==> config.mk <==
export PLATFORM = ihp-sg13g2
export DESIGN_NAME = shift_seq_ctrl
export DESIGN_NICKNAME = d
export VERILOG_FILES = /design/src/rtl/shift_seq_ctrl_pkg.sv /design/src/rtl/shift_seq_ctrl_counter.sv /design/src/rtl/shift_seq_ctrl.sv
export SDC_FILE = /design/constraint.sdc
export NUM_CORES = 1
export LEC_CHECK = 0
export BUFFER_PORTS_ARGS = -buffer_cell sg13g2_buf_4
export CAP_MARGIN = 20
export CORE_AREA = 35 35 98 101
export CTS_CLUSTER_DIAMETER = 120
export CTS_CLUSTER_SIZE = 5
export DETAILED_ROUTE_END_ITERATION = 12
export DIE_AREA = 0 0 133 136
export GPL_ROUTABILITY_DRIVEN = 1
export HOLD_SLACK_MARGIN = 0.05
export PLACE_DENSITY = 0.63
export SLEW_MARGIN = 30
export SYNTH_ARGS = -nofsm -noshare
export SYNTH_HDL_FRONTEND = slang
export SYNTH_SLANG_ARGS = --single-unit
==> constraint.sdc <==
create_clock -name clk -period 1.15 [get_ports clk]
set_input_delay 0.115 -clock clk [delete_from_list [all_inputs] [get_ports clk]]
set_output_delay 0.115 -clock clk [all_outputs]
set_load 0.03 [all_outputs]
==> src/rtl/shift_seq_ctrl_pkg.sv <==
// Shared definitions for the shift-register sequencer.
// FSM state encoding used by shift_seq_ctrl.
package shift_seq_ctrl_pkg;

    typedef enum logic [1:0] {
        ST_IDLE  = 2'd0,
        ST_LOAD  = 2'd1,
        ST_SHIFT = 2'd2,
        ST_DONE  = 2'd3
    } state_t;

endpackage

==> src/rtl/shift_seq_ctrl_counter.sv <==
// Loadable shift-step down-counter.
// Clamps the requested count to MAX_COUNT and flags zero/one.
module shift_seq_ctrl_counter #(
    parameter int CNT_W     = 4,
    parameter int MAX_COUNT = 7,
    parameter int CW        = $clog2(MAX_COUNT + 1)
) (
    input  logic             clk,
    input  logic             rst,
    input  logic             i_load,
    input  logic [CNT_W-1:0] i_count,
    input  logic             i_dec,
    output logic [CW-1:0]    o_cnt,
    output logic             o_cnt_zero,
    output logic             o_cnt_one
);

    localparam logic [CNT_W-1:0] MAXC = CNT_W'(MAX_COUNT);

    logic [CW-1:0] r_cnt;
    logic [CW-1:0] w_clamped;

    assign w_clamped = (i_count > MAXC) ? CW'(MAX_COUNT) : CW'(i_count);

    always_ff @(posedge clk or posedge rst) begin
        if (rst) begin
            r_cnt <= '0;
        end else if (i_load) begin
            r_cnt <= w_clamped;
        end else if (i_dec && (r_cnt != '0)) begin
            r_cnt <= r_cnt - CW'(1);
        end
    end

    assign o_cnt      = r_cnt;
    assign o_cnt_zero = (r_cnt == '0);
    assign o_cnt_one  = (r_cnt == CW'(1));

endmodule

==> src/rtl/shift_seq_ctrl.sv <==
// Sequencer for an external parallel-load shift register.
// Loads a value, lets it shift N clocks, then freezes and returns it.
module shift_seq_ctrl
    import shift_seq_ctrl_pkg::*;
#(
    parameter int WIDTH     = 8,
    parameter int CNT_W     = 4,
    parameter int MAX_COUNT = 7
) (
    input  logic             clk,
    input  logic             rst,
    input  logic             cmd_valid,
    output logic             cmd_ready,
    input  logic [WIDTH-1:0] cmd_data,
    input  logic [CNT_W-1:0] cmd_count,
    input  logic [WIDTH-1:0] sr_po,
    output logic             sr_load,
    output logic [WIDTH-1:0] sr_load_value,
    output logic             res_valid,
    input  logic             res_ready,
    output logic [WIDTH-1:0] res_data,
    output logic             busy
);

    localparam int CW = $clog2(MAX_COUNT + 1);

    state_t           r_state;
    state_t           w_next;
    logic [WIDTH-1:0] r_data_q;
    logic             w_accept;
    logic             w_dec;
    logic             w_cnt_zero;
    logic             w_cnt_one;
    logic [CW-1:0]    w_cnt;

    assign w_accept = cmd_valid && (r_state == ST_IDLE);
    assign w_dec    = (r_state == ST_SHIFT);

    shift_seq_ctrl_counter #(
        .CNT_W     (CNT_W),
        .MAX_COUNT (MAX_COUNT),
        .CW        (CW)
    ) u_counter (
        .clk        (clk),
        .rst        (rst),
        .i_load     (w_accept),
        .i_count    (cmd_count),
        .i_dec      (w_dec),
        .o_cnt      (w_cnt),
        .o_cnt_zero (w_cnt_zero),
        .o_cnt_one  (w_cnt_one)
    );

    always_ff @(posedge clk or posedge rst) begin
        if (rst) begin
            r_state  <= ST_IDLE;
            r_data_q <= '0;
        end else begin
            r_state <= w_next;
            if (w_accept) begin
                r_data_q <= cmd_data;
            end
        end
    end

    always_comb begin
        w_next = r_state;
        unique case (r_state)
            ST_IDLE:  if (cmd_valid) w_next = ST_LOAD;
            ST_LOAD:  w_next = w_cnt_zero ? ST_DONE : ST_SHIFT;
            ST_SHIFT: if (w_cnt_one) w_next = ST_DONE;
            ST_DONE:  if (res_ready) w_next = ST_IDLE;
            default:  w_next = ST_IDLE;
        endcase
    end

    // IDLE and DONE reload the register with its own output to freeze it.
    always_comb begin
        cmd_ready     = 1'b0;
        sr_load       = 1'b1;
        sr_load_value = sr_po;
        res_valid     = 1'b0;
        busy          = 1'b1;
        unique case (r_state)
            ST_IDLE: begin
                cmd_ready = 1'b1;
                busy      = 1'b0;
            end
            ST_LOAD: begin
                sr_load_value = r_data_q;
            end
            ST_SHIFT: begin
                sr_load       = 1'b0;
                sr_load_value = r_data_q;
            end
            ST_DONE: begin
                res_valid = 1'b1;
            end
            default: begin
                busy = 1'b0;
            end
        endcase
    end

    assign res_data = sr_po;

endmodule

==> ihp-sg13g2_excerpts/config.mk <==
# Excerpt of ihp-sg13g2/config.mk
# The design's config.mk overrides what is set with ?=.
export DONT_USE_CELLS += \
sg13g2_lgcp_1 \
sg13g2_sighold \
sg13g2_slgcp_1 \
sg13g2_dfrbp_2
export CORE_MARGIN ?= 17.5
export PLACE_DENSITY ?= 0.65
export MIN_ROUTING_LAYER    ?= Metal2
export MAX_ROUTING_LAYER    ?= Metal5
==> ihp-sg13g2_excerpts/tech.lef <==
# Excerpt of ihp-sg13g2/lef/sg13g2_tech.lef
LAYER Metal1
  TYPE ROUTING ;
  DIRECTION HORIZONTAL ;
  PITCH 0.42 ;
  WIDTH 0.16 ;
END Metal1
LAYER Metal2
  TYPE ROUTING ;
  DIRECTION VERTICAL ;
  PITCH 0.48 ;
  WIDTH 0.20 ;
END Metal2
LAYER Metal3
  TYPE ROUTING ;
  DIRECTION HORIZONTAL ;
  PITCH 0.42 ;
  WIDTH 0.20 ;
END Metal3
LAYER Metal4
  TYPE ROUTING ;
  DIRECTION VERTICAL ;
  PITCH 0.48 ;
  WIDTH 0.20 ;
END Metal4
LAYER Metal5
  TYPE ROUTING ;
  DIRECTION HORIZONTAL ;
  PITCH 0.42 ;
  WIDTH 0.20 ;
END Metal5
# Excerpt of ihp-sg13g2/lef/sg13g2_stdcell.lef
SITE CoreSite
  CLASS CORE ;
  SIZE 0.48 BY 3.78 ;
END CoreSite
==> ihp-sg13g2_excerpts/setRC.tcl <==
# Excerpt of ihp-sg13g2/setRC.tcl
# kohm/um and pF/um, for estimates until the routed wires are extracted.
set_layer_rc -layer Metal2 -resistance 2.53519E-03 -capacitance 1.69121E-04
set_layer_rc -layer Metal3 -resistance 1.54329E-03 -capacitance 1.82832E-04
set_layer_rc -layer Metal4 -resistance 6.31424E-04 -capacitance 1.66454E-04
set_layer_rc -layer Metal5 -resistance 6.84051E-04 -capacitance 8.57431E-05
set_wire_rc -signal -resistance 2.07259E-03 -capacitance 1.73072E-04
set_wire_rc -clock -resistance 2.48603E-03 -capacitance 1.44812E-04
==> ihp-sg13g2_excerpts/cells.lib <==
/* Excerpt of the cell library that the flow read, with its values unchanged. It holds, for a
   selection of cell families, the type with the most total area after synthesis of the first run.
   Some cells of the worst setup path after synthesis of the first run are included. Delay tables
   are given for some arcs of that path, cut to the rows and columns near its slews and loads. Of an
   arc's conditions, only those that set its delay on the path are kept. The other tables are
   samples, cut to their first index points. Everything else is left out. */
/* ihp-sg13g2/lib/sg13g2_stdcell_typ_1p20V_25C.lib */
library (sg13g2_stdcell_typ_1p20V_25C) {
  delay_model : table_lookup;
  capacitive_load_unit (1,pf);
  leakage_power_unit : "1pW";
  time_unit : "1ns";
  voltage_unit : "1V";
  nom_temperature : 25;
  nom_voltage : 1.2;
  operating_conditions (sg13g2_stdcell_typ_1p20V_25C) {
    process : 1;
    temperature : 25;
    voltage : 1.2;
  }
  lu_table_template (TIMING_DELAY_7x7ds1) {
    variable_1 : input_net_transition;
    variable_2 : total_output_net_capacitance;
  }
  power_lut_template (passive_POWER_7x1ds1) {
    variable_1 : input_transition_time;
  }
  cell (sg13g2_a21oi_1) {
    area : 9.072;
    cell_leakage_power : 114.477;
    pin (Y) {
      direction : "output";
      function : "!((A1*A2)+B1)";
      max_capacitance : 0.3;
    }
    pin (A1) {
      direction : "input";
      capacitance : 0.00301392;
      rise_capacitance : 0.00298592;
      fall_capacitance : 0.00304192;
    }
    pin (A2) {
      direction : "input";
      capacitance : 0.00304949;
      rise_capacitance : 0.00309582;
      fall_capacitance : 0.00300316;
    }
    pin (B1) {
      direction : "input";
      capacitance : 0.00287829;
      rise_capacitance : 0.0029488;
      fall_capacitance : 0.00280779;
    }
  }
  cell (sg13g2_buf_1) {
    area : 7.2576;
    cell_leakage_power : 110.317;
    pin (X) {
      direction : "output";
      function : "A";
      max_capacitance : 0.3;
    }
    pin (A) {
      direction : "input";
      capacitance : 0.00226339;
      rise_capacitance : 0.00229273;
      fall_capacitance : 0.00223405;
    }
  }
  cell (sg13g2_buf_16) {
    area : 45.36;
    pin (X) {
      direction : "output";
      function : "A";
      max_capacitance : 4.8;
      timing () {
        related_pin : "A";
        timing_sense : positive_unate;
        timing_type : combinational;
        cell_rise (TIMING_DELAY_7x7ds1) {
          index_1 ("0.0186, 0.0966, 0.174");
          index_2 ("0.001, 0.3744");
          values ( \
            "0.0559696, 0.129942", \
            "0.09361, 0.168776", \
            "0.118026, 0.195208" \
          );
        }
      }
    }
    pin (A) {
      direction : "input";
      capacitance : 0.0170499;
      rise_capacitance : 0.0173358;
      fall_capacitance : 0.016764;
    }
  }
  cell (sg13g2_dfrbpq_1) {
    area : 48.9888;
    cell_leakage_power : 510.516;
    pin (Q) {
      direction : "output";
      function : "IQ";
      max_capacitance : 0.3;
      timing () {
        related_pin : "CLK";
        timing_sense : non_unate;
        timing_type : rising_edge;
        cell_rise (TIMING_DELAY_7x7ds1) {
          index_1 ("0.0186, 0.0966, 0.174");
          index_2 ("0.001, 0.0234");
          values ( \
            "0.156312, 0.221556", \
            "0.193883, 0.259702", \
            "0.219552, 0.28525" \
          );
        }
      }
    }
    pin (CLK) {
      direction : "input";
      capacitance : 0.00276968;
      rise_capacitance : 0.00296935;
      fall_capacitance : 0.00253673;
      internal_power () {
        rise_power (passive_POWER_7x1ds1) {
          index_1 ("0.0186, 0.0966, 0.174");
          values ( \
            "0.0110468, 0.0106605, 0.0106869" \
          );
        }
      }
    }
    pin (D) {
      direction : "input";
      capacitance : 0.00141962;
      rise_capacitance : 0.00140953;
      fall_capacitance : 0.00142972;
    }
    pin (RESET_B) {
      direction : "input";
      capacitance : 0.00508666;
      rise_capacitance : 0.00509659;
      fall_capacitance : 0.00507838;
    }
    ff (IQ,IQN) {
      clear : "RESET_B'";
      clocked_on : "CLK";
      next_state : "D";
    }
  }
  cell (sg13g2_mux2_1) {
    area : 18.144;
    cell_leakage_power : 246.339;
    pin (X) {
      direction : "output";
      function : "(!S*A0)+(S*A1)";
      max_capacitance : 0.3;
      timing () {
        related_pin : "S";
        timing_sense : negative_unate;
        timing_type : combinational;
        when : "(A0 * !A1)";
        cell_fall (TIMING_DELAY_7x7ds1) {
          index_1 ("0.174, 0.3294, 0.6408, 1.263");
          index_2 ("0.0234, 0.039");
          values ( \
            "0.259153, 0.295551", \
            "0.289763, 0.326061", \
            "0.334422, 0.370815", \
            "0.396961, 0.433315" \
          );
        }
      }
    }
    pin (A0) {
      direction : "input";
      capacitance : 0.00278055;
      rise_capacitance : 0.00282301;
      fall_capacitance : 0.00273808;
    }
    pin (A1) {
      direction : "input";
      capacitance : 0.00288461;
      rise_capacitance : 0.0029269;
      fall_capacitance : 0.00284232;
    }
    pin (S) {
      direction : "input";
      capacitance : 0.00505031;
      rise_capacitance : 0.00509659;
      fall_capacitance : 0.00500403;
    }
  }
  cell (sg13g2_o21ai_1) {
    area : 9.072;
    cell_leakage_power : 126.64;
    pin (Y) {
      direction : "output";
      function : "!((A1+A2)*B1)";
      max_capacitance : 0.3;
    }
    pin (A1) {
      direction : "input";
      capacitance : 0.00337155;
      rise_capacitance : 0.00346418;
      fall_capacitance : 0.00327892;
    }
    pin (A2) {
      direction : "input";
      capacitance : 0.0033406;
      rise_capacitance : 0.00352754;
      fall_capacitance : 0.00315366;
    }
    pin (B1) {
      direction : "input";
      capacitance : 0.00320963;
      rise_capacitance : 0.00329962;
      fall_capacitance : 0.00311964;
    }
  }
  cell (sg13g2_xnor2_1) {
    area : 14.5152;
    pin (Y) {
      direction : "output";
      function : "!(A^B)";
      max_capacitance : 0.3;
      timing () {
        related_pin : "B";
        timing_sense : non_unate;
        timing_type : combinational;
        cell_rise (TIMING_DELAY_7x7ds1) {
          index_1 ("0.0186, 0.0966, 0.174");
          index_2 ("0.039, 0.0648");
          values ( \
            "0.270233, 0.418857", \
            "0.306536, 0.455278", \
            "0.341779, 0.490536" \
          );
        }
      }
    }
    pin (A) {
      direction : "input";
      capacitance : 0.00562179;
      rise_capacitance : 0.00565498;
      fall_capacitance : 0.0055886;
    }
    pin (B) {
      direction : "input";
      capacitance : 0.00508831;
      rise_capacitance : 0.00510961;
      fall_capacitance : 0.00506701;
    }
  }
}
The excerpt's cells in the synthesized netlist of the first run
cells by type
  cell type         count  area (um^2)
  dfrbpq_1          13     636.9
  mux2_1            17     308.4
  buf_1             8      58.1
  a21oi_1           6      54.4
  o21ai_1           6      54.4
  buf_16            1      45.4
  xnor2_1           1      14.5
  other types (13)  26     224.9
  total             78     1397.1

Slew, load and delay along the worst setup path after synthesis of the first run
OpenSTA, ideal clock, no wires.

launch
  path kind = flip-flop to output port
  launch clock arrival = 0.0000 ns

arc by arc
  cell type  arc       edge in and out  slew at the input (ns)  output load (pF)  arc delay (ns)
  dfrbpq_1   CLK -> Q  rise -> rise     0.0000                  0.0173            0.1948
  buf_16     A -> X    rise -> rise     0.0798                  0.0358            0.0925
  xnor2_1    B -> Y    rise -> rise     0.0257                  0.0408            0.2837
  mux2_1     S -> X    rise -> fall     0.3599                  0.0300            0.3095

end of the path
  data arrival time = 0.8806 ns
  data required time = 1.0350 ns
  setup slack = 0.1544 ns

==> impl_metrics.py, run 1 <==
metrics = {
    "setup_path": {
        "slowest_delay_ns": 0.25,
        "r2r_cells": 5,
        "worst-path-buf-inv": 2,
        "crit_path_end_kind": "primary output",
        "crit_family": "flip-flops",
        "critPathMaxFanout": 8,
        "critical_path_class": "reg -> out",
        "rr_startpoint": "r_state[1]$_DFFE_PP0P_",
        "cp-start-kind": "flop",
        "crit_required_ns": 1.03,
        "crit_arrival_ns": 0.93,
        "r2r_slack_ns": 0.14,
        "cp_slowest_cell": "dfrbpq_1",
        "path_cells": "xnor2_1, buf_8, mux2_1, buf_4",
        "reg2reg_to": "u_counter.o_cnt[1]$_DFFE_PP0P_",
    },
    "worst_hold_path": {
        "hp-start": "res_ready",
        "whs_path_depth": 2,
        "min-delay-path-class": "in -> reg",
        "hold_path_end": "r_state[1]$_DFFE_PP0P_",
    },
    "timing": {
        "hold_viol_final": 0,
        "rsz0062_at_grt": "false",
        "maxSlewHeadroom": 0.931,
        "worst_pin_slew_ns": 0.173,
        "clock.fmax_mhz": 954,
        "skew_ns": 0.000336,
        "slew_violations": 0,
        "setup_viol": 0,
        "tns_ns": 0,
        "layout_min_cycle_time_ns": 1.05,
        "fin_crit_sh": 0.912,
        "drv_fanout": 0,
    },
    "clock_tree": {
        "clkSinkCount": 13,
        "root_buffer": "buf_2",
        "clock_latency_ns": 0.17,
        "path_clk_slew_ns": 0.07,
        "htreeDepth": 1,
        "tritoncts": "built",
        "cts_buffers": 3,
        "postCtsResizedCells": 0,
        "clockBufferDepth": 2,
    },
    "detailed_routing": {
        "vias": 655,
        "remaining_drc_errors": 0,
        "wl_metal2_um": 1670,
        "wl_um": 3730,
        "route.metal3.wl_um": 2040,
        "routedWlPerCell_um": 31.0,
        "dr.pass1.iters": 4,
        "wl_metal4_um": 15,
        "viasPerCell": 5.46,
        "drtAntennaViolNets": 0,
        "drt_iter0_markers": 21,
    },
    "floorplanning": {
        "die_height_um": 136,
        "row_count": 16,
        "tapCellCount": 0,
        "io_pins": 44,
        "fp.dieArea_sq_um": 18100,
        "die_w_um": 133,
        "core_area_sq_um": 3800,
        "start_util": 0.367,
    },
    "power_and_ir_drop": {
        "powerDensity_nw_per_um2": 1290,
        "p_leak_nw": 133,
        "p_total_w": 0.00257,
        "peakVddDrop_mv": 8.29,
    },
    "synth": {
        "yosysWarnings": 1,
        "synthCells": 78,
        "synth-main-ff-cell": "dfrbpq_1",
        "syn_nets": 102,
        "synthDistinctLibCells": 20,
        "ys_seq_elements": 13,
        "synth.top_cell.area_share": 0.456,
        "avgSynthCellArea_sq_um": 17.9,
        "syn_area_sq_um": 1400,
        "seq_area_frac_synth": 0.456,
        "synth_area_leader_cell": "dfrbpq_1",
        "synth_top_cells_by_area": "dfrbpq_1 46%, mux2_1 22%, buf_1 4.2%",
    },
    "final_layout": {
        "drive_gt1_frac": 0.425,
        "syn_to_final_growth_pct": 41.9,
        "fin_nets": 145,
        "fillers": 206,
        "final_cells": 120,
        "layout_commonest_cell": "buf_4",
        "final_cell_mix": "43 x buf_4, 17 x mux2_1, 13 x dfrbpq_1, 9 x inv_1",
        "antenna_cells": 0,
    },
    "grt": {
        "antenna_found_initial": 0,
        "grt_max_degree": 9,
        "grt_use_total": 0.0279,
        "grt-ovfl-total": 0,
        "grt_pass1_vias": 706,
        "grt_pass1_wl_um": 5310,
    },
    "place": {
        "dp.cells": 115,
        "gp_congestion": 0.545,
        "portBuffers": 43,
        "hpwl_um": 3330,
    },
    "outcome": {
        "status": "finished, final reports clean",
    },
    "run": {
        "drv_cap": 0,
    },
}
[timing repair]
action                     4_1_cts  5_1_grt
setup buffers                    1        0
hold buffers                     0        0
setup endpoints to repair        8        0
[worst register-to-register path, stage by stage, from the launching register on]
cell and delay (ns):
dfrbpq_1 0.25, buf_1 0.16, inv_1 0.10, a221oi_1 0.20, nand2b_1 0.09, a22oi_1 0.08
[registers in the layout, summed over array words and instances (netlist names)]
signal / cells
r_data_q: 8
u_counter.o_cnt: 3
r_state: 2
[area by class of cell]
cell class                      instances  area [sq um]  area share
Clock buffer                            3          27.2      0.0137
Clock inverter                          1          5.44     0.00274
Inverter                                8          43.5      0.0220
Multi-Input combinational cell         47           590       0.297
Sequential cell                        13           637       0.321
Timing Repair Buffer                   48           680       0.343
[logic make-up (layout without fill, tap and decap cells)]
| group | Yosys count | count (layout) | synth area share |
|---|---|---|---|
| XOR/XNOR | 1 | 1 | 0.0104 |
| AND/OR/NAND/NOR | 14 | 14 | 0.0857 |
| multiplexers | 17 | 17 | 0.221 |
| AO/OA/AOI/OAI | 15 | 15 | 0.105 |
| flip-flops | 13 | 13 | 0.456 |
| buffers and inverters | 18 | 60 | 0.122 |
[routing by layer]
metal   share of wire  track usage  vias up
Metal1              -            -      355
Metal2           0.45       0.0565      294
Metal3           0.55       0.0549        6
Metal4         0.0040            0        0
Metal5              0            0        -
[metrics by stage]
stage | cell area (sq um) | setup slack, ns | utilization | hold WS, ns
finish | 1980 | 0.101 | 0.521 | 0.0993
global route | 1980 | 0.00369 | 0.521 | 0.0874
CTS | 1980 | 0.0889 | 0.521 | 0.0955
detailed placement | 1930 | 0.0525 | 0.507 | 0.280
global placement | 1930 | 0.0754 | 0.507 | 0.282
floorplan | 1400 | 0.154 | - | 0.190
[synthesized netlist by cell type, types with 2 or more instances]
master and number:
a21oi_1 6, buf_1 8, dfrbpq_1 13, inv_1 8
mux2_1 17, nor2_1 6, nor3_1 2, o21ai_1 6
[where the power goes]
part / total [W] / internal (W) / switching [W]
combinational: 0.00141 / 0.000730 / 0.000682
clock: 0.000143 / 0.0000550 / 0.0000877
sequential: 0.00101 / 0.000910 / 0.000100
[how the worst max path moves through the flow]
stage	start	to	slack (ns)	depth (start not counted)
after global placement	r_state[1]$_DFFE_PP0P_	sr_load_value[2]	0.08	3
after global routing	r_state[1]$_DFFE_PP0P_	res_valid	0.004	4
after detailed placement	r_state[1]$_DFFE_PP0P_	sr_load_value[4]	0.05	3
final	r_state[1]$_DFFE_PP0P_	sr_load_value[2]	0.10	4
after CTS	r_state[1]$_DFFE_PP0P_	sr_load_value[4]	0.09	4
after floorplan	r_state[1]$_DFFE_PP0P_	sr_load_value[0]	0.15	3
No activity file was read; power rests on OpenSTA's default activity.
==> run 2: changes to the inputs <==
--- a/config.mk
+++ b/config.mk
@@ -15,6 +15,7 @@
 export GPL_ROUTABILITY_DRIVEN = 1
 export HOLD_SLACK_MARGIN = 0.05
 export PLACE_DENSITY = 0.63
+export RECOVER_POWER = 100
 export SLEW_MARGIN = 30
 export SYNTH_ARGS = -nofsm -noshare
 export SYNTH_HDL_FRONTEND = slang
==> impl_metrics.py, run 2 (synthesized netlist as in run 1, its figures left out) <==
metrics = {
    "power_and_ir_drop": {
        "powerDensity_nw_per_um2": 1310,
        "p_total_w": 0.00244,
        "p_leak_nw": 135,
        "peakVddDrop_mv": 8.30,
    },
    "detailed_routing": {
        "viasPerCell": 5.63,
        "dr.pass1.iters": 4,
        "routedWlPerCell_um": 31.1,
        "vias": 676,
        "drt_iter0_markers": 16,
        "remaining_drc_errors": 0,
        "drtAntennaViolNets": 0,
        "wl_um": 3740,
    },
    "final_layout": {
        "fin_nets": 145,
        "final_cell_mix": "24 x buf_4, 17 x mux2_1, 14 x buf_1, 13 x dfrbpq_1, 11 x buf_2",
        "antenna_cells": 0,
        "largest_reg_flops": 8,
        "drive_gt1_frac": 0.317,
        "syn_to_final_growth_pct": 33.4,
        "top_register": "r_data_q",
        "fillers": 224,
        "layout_commonest_cell": "buf_4",
    },
    "floorplanning": {
        "die_w_um": 133,
        "die_height_um": 136,
        "tapCellCount": 0,
        "row_count": 16,
        "start_util": 0.367,
        "core_area_sq_um": 3800,
        "fp.dieArea_sq_um": 18100,
        "io_pins": 44,
    },
    "timing": {
        "drv_fanout": 0,
        "tns_ns": 0,
        "slew_violations": 0,
        "layout_min_cycle_time_ns": 1.06,
        "setup_slack_ns": 0.0863,
        "worst_pin_slew_ns": 0.209,
        "hold_viol_final": 0,
        "skew_ns": 0.000677,
        "fin_crit_sh": 0.925,
        "clock.fmax_mhz": 940,
        "setup_viol": 0,
        "maxSlewHeadroom": 0.917,
        "rsz0062_at_grt": "false",
    },
    "clock_tree": {
        "htreeDepth": 1,
        "cts_buffers": 3,
        "root_buffer": "buf_2",
        "clock_latency_ns": 0.17,
        "tritoncts": "built",
        "clkSinkCount": 13,
        "clockBufferDepth": 2,
        "path_clk_slew_ns": 0.07,
    },
    "grt": {
        "grt_pass1_wl_um": 5310,
        "grt_max_degree": 9,
        "antenna_found_initial": 0,
        "grt-ovfl-total": 0,
        "grt_pass1_vias": 706,
        "grt_use_total": 0.0279,
    },
    "worst_hold_path": {
        "min-delay-path-class": "in -> reg",
        "hp-start": "res_ready",
    },
    "setup_path": {
        "critical_path_class": "reg -> out",
        "rr_startpoint": "r_state[1]$_DFFE_PP0P_",
        "critPathMaxFanout": 8,
        "path_cells": "xnor2_1, buf_8, mux2_1, buf_2",
        "cp-start-kind": "flop",
        "reg2reg_to": "u_counter.o_cnt[1]$_DFFE_PP0P_",
        "r2r_slack_ns": 0.14,
        "crit_path_end_kind": "primary output",
        "startpoint": "r_state[1]$_DFFE_PP0P_",
        "cp_slowest_cell": "dfrbpq_1",
        "slowest_delay_ns": 0.25,
        "r2r_cells": 5,
        "crit_arrival_ns": 0.95,
        "crit_end": "sr_load_value[4]",
        "crit_required_ns": 1.03,
    },
    "place": {
        "gp_congestion": 0.545,
        "hpwl_um": 3330,
        "place_ws_ns": 0.0525,
        "portBuffers": 43,
    },
    "run": {
        "drv_cap": 0,
    },
    "outcome": {
        "status": "finished, final reports clean",
    },
}
run 2: changes by cell type in the layout (fill, tap and decap cells not counted):
cell           delta
buf_2             +6
buf_1            +12
dlygate4sd2_1     +1
buf_4            -19
run 2: worst min-delay path by stage:
stage	depth (start not counted)	slack [ns]	end
finish	2	0.1	r_state[1]$_DFFE_PP0P_
global route	2	0.09	r_state[1]$_DFFE_PP0P_
CTS	2	0.1	r_state[1]$_DFFE_PP0P_
detailed placement	2	0.28	r_state[1]$_DFFE_PP0P_
global placement	2	0.28	r_state[1]$_DFFE_PP0P_
floorplan	1	0.19	r_state[1]$_DFFE_PP0P_
run 2: critical path: cells and delay by family, from the launching register on:
family / cells / cell delay, ns
DFF: 1 / 0.25
xor gates and xnor gates: 1 / 0.13
muxes: 1 / 0.16
buffers and inverters: 2 / 0.24
run 2: final cells by class:
| type | count | area, sq um | share of cell area |
|---|---|---|---|
| clock inverters | 1 | 5.44 | 0.00292 |
| inverters | 8 | 43.5 | 0.0234 |
| repair buffers | 48 | 561 | 0.301 |
| flip-flops and latches | 13 | 637 | 0.342 |
| multi-input cells | 47 | 590 | 0.316 |
| clock buffers | 3 | 27.2 | 0.0146 |
run 2: repair_timing:
action,CTS,global route
hold buffers,0,0
setup buffers,1,0
gates resized for setup,0,0
setup endpoints to repair,8,0
run 2: per-stage QoR:
step	util	hold slack, ns	area, sq um	cells
after global routing	0.490	0.0871	1860	120
after global placement	0.507	0.282	1930	115
after floorplan	-	0.190	1400	78
after detailed placement	0.507	0.280	1930	115
after CTS	0.521	0.0955	1980	120
final	0.490	0.0997	1860	120
run 2: layer usage:
layer | global-route usage | vias up | wire [um]
Metal4 | 0 | 0 | 23
Metal2 | 0.0565 | 315 | 1640
Metal3 | 0.0549 | 8 | 2080
Metal5 | 0 | - | 0
Metal1 | - | 353 | -
run 2: power breakdown:
part,internal (W),switching [W]
Clock,0.0000550,0.0000871
Combinational,0.000616,0.000675
Sequential,0.000910,0.000100
Total,0.00158,0.000862
==> run 3: changes to the inputs <==
==> constraint.sdc (replaced) <==
create_clock -name clk -period 1.2 [get_ports clk]
set_input_delay 0.12 -clock clk [delete_from_list [all_inputs] [get_ports clk]]
set_output_delay 0.12 -clock clk [all_outputs]
set_load 0.03 [all_outputs]
==> impl_metrics.py, run 3 (synthesized netlist as in run 1, its figures left out) <==
metrics = {
    "detailed_routing": {
        "drtAntennaViolNets": 0,
        "wl_metal2_um": 1590,
        "viasPerCell": 5.22,
        "drt_iter0_markers": 14,
        "routedWlPerCell_um": 30.5,
        "wl_metal4_um": 0,
        "wl_um": 3660,
        "dr.pass1.iters": 2,
        "remaining_drc_errors": 0,
        "vias": 626,
        "route.metal3.wl_um": 2070,
    },
    "final_layout": {
        "drive_gt1_frac": 0.258,
        "top_register": "r_data_q",
        "fin_area_sq_um": 1860,
        "fin_nets": 145,
        "layout_commonest_cell": "buf_4",
        "largest_reg_flops": 8,
        "fillers": 222,
        "antenna_cells": 0,
        "syn_to_final_growth_pct": 33.0,
        "final_cell_mix": "26 x buf_4, 19 x buf_1, 17 x mux2_1, 13 x dfrbpq_1, 9 x inv_1",
    },
    "floorplanning": {
        "io_pins": 44,
        "fp.dieArea_sq_um": 18100,
        "tapCellCount": 0,
        "start_util": 0.367,
        "die_w_um": 133,
        "row_count": 16,
        "die_height_um": 136,
        "core_area_sq_um": 3800,
    },
    "clock_tree": {
        "path_clk_slew_ns": 0.07,
        "clkSinkCount": 13,
        "htreeDepth": 1,
        "postCtsResizedCells": 0,
        "cts_setup_buffers": 1,
        "clockBufferDepth": 2,
        "ctsHoldBuffers": 0,
        "cts_buffers": 3,
        "clock_latency_ns": 0.17,
        "tritoncts": "built",
        "root_buffer": "buf_2",
    },
    "timing": {
        "layout_min_cycle_time_ns": 1.10,
        "setup_viol": 0,
        "clock.fmax_mhz": 908,
        "skew_ns": 0.00317,
        "hold_viol_final": 0,
        "maxSlewHeadroom": 0.911,
        "worst_pin_slew_ns": 0.224,
        "tns_ns": 0,
        "slew_violations": 0,
        "rsz0062_at_grt": "false",
        "fin_crit_sh": 0.918,
        "drv_fanout": 0,
    },
    "worst_hold_path": {
        "min-delay-path-class": "in -> reg",
    },
    "setup_path": {
        "crit_required_ns": 1.08,
        "path_cells": "xnor2_1, buf_8, mux2_1, buf_1",
        "cp-start-kind": "flop",
        "worst-path-buf-inv": 2,
        "slowest_delay_ns": 0.26,
        "crit_arrival_ns": 0.98,
        "critPathMaxFanout": 8,
        "cp_slowest_cell": "dfrbpq_1",
        "critical_path_class": "reg -> out",
        "crit_family": "buffers and inverters",
        "crit_path_end_kind": "primary output",
    },
    "grt": {
        "grt-ovfl-total": 0,
        "grt_use_total": 0.0267,
        "grt_max_degree": 9,
        "antenna_found_initial": 0,
        "grt_pass1_vias": 666,
        "grt_pass1_wl_um": 5010,
    },
    "power_and_ir_drop": {
        "p_total_w": 0.00231,
        "p_leak_nw": 136,
        "peakVddDrop_mv": 7.86,
        "powerDensity_nw_per_um2": 1250,
    },
    "place": {
        "portBuffers": 43,
        "gp_congestion": 0.542,
        "hpwl_um": 3220,
        "placed_area_sq_um": 1930,
    },
    "outcome": {
        "status": "finished, final reports clean",
    },
    "run": {
        "drv_cap": 0,
    },
}
run 3: cell types whose count changed in the layout (fill, tap and decap cells not counted):
cell     before  now
buf_2        11    4
buf_1        14   19
buf_4        24   26
nand2_1       1    2
nand2_2       1    0
nor2_1        6    7
nor2_2        1    0
run 3: path summary, 6_finish.rpt:
path | startpoint | to | slack [ns] | cells past startpoint
hold / removal | res_ready | r_state[1]$_DFFE_PP0P_ | 0.11 | 2
setup / recovery | r_state[1]$_DFFE_PP0P_ | sr_load_value[7] | 0.1 | 4
setup reg to reg | r_state[0]$_DFFE_PP0P_ | r_data_q[6]$_DFFE_PP0P_ | 0.12 | 5
hold reg to reg | r_data_q[2]$_DFFE_PP0P_ | r_data_q[2]$_DFFE_PP0P_ | 0.33 | 1
max in group asynchronous | rst | r_data_q[6]$_DFFE_PP0P_ | 0.51 | 3
min in group asynchronous | rst | r_state[0]$_DFFE_PP0P_ | 0.40 | 2
run 3: metal layers:
layer,up-vias,GRT usage,part of all wire
Metal5,-,0,0
Metal4,0,0,0
Metal3,0,0.0541,0.57
Metal2,273,0.0522,0.43
Metal1,353,-,-
run 3: power by group:
group / switching [W] / internal [W]
Sequential: 0.0000962 / 0.000872
Combinational: 0.000622 / 0.000588
Clock: 0.0000825 / 0.0000527
run 3: area by class of cell:
type	instances	area (sq um)	area share
Clock inverter	1	5.44	0.00293
Clock buffer	3	27.2	0.0146
Sequential cell	13	637	0.343
Multi-Input combinational cell	47	582	0.313
Inverter	8	43.5	0.0234
Timing Repair Buffer	48	562	0.303
run 3: metrics by stage:
| step | utilization | instances | hold slack (ns) | setup slack (ns) |
|---|---|---|---|---|
| 3_5_place_dp | 0.506 | 115 | 0.291 | 0.0753 |
| 3_3_place_gp | 0.506 | 115 | 0.281 | 0.0900 |
| 2_1_floorplan | - | 78 | 0.195 | 0.199 |
| 6_report | 0.489 | 120 | 0.111 | 0.0983 |
| 4_1_cts | 0.521 | 120 | 0.108 | 0.121 |
| 5_1_grt | 0.489 | 120 | 0.100 | 0.0365 |
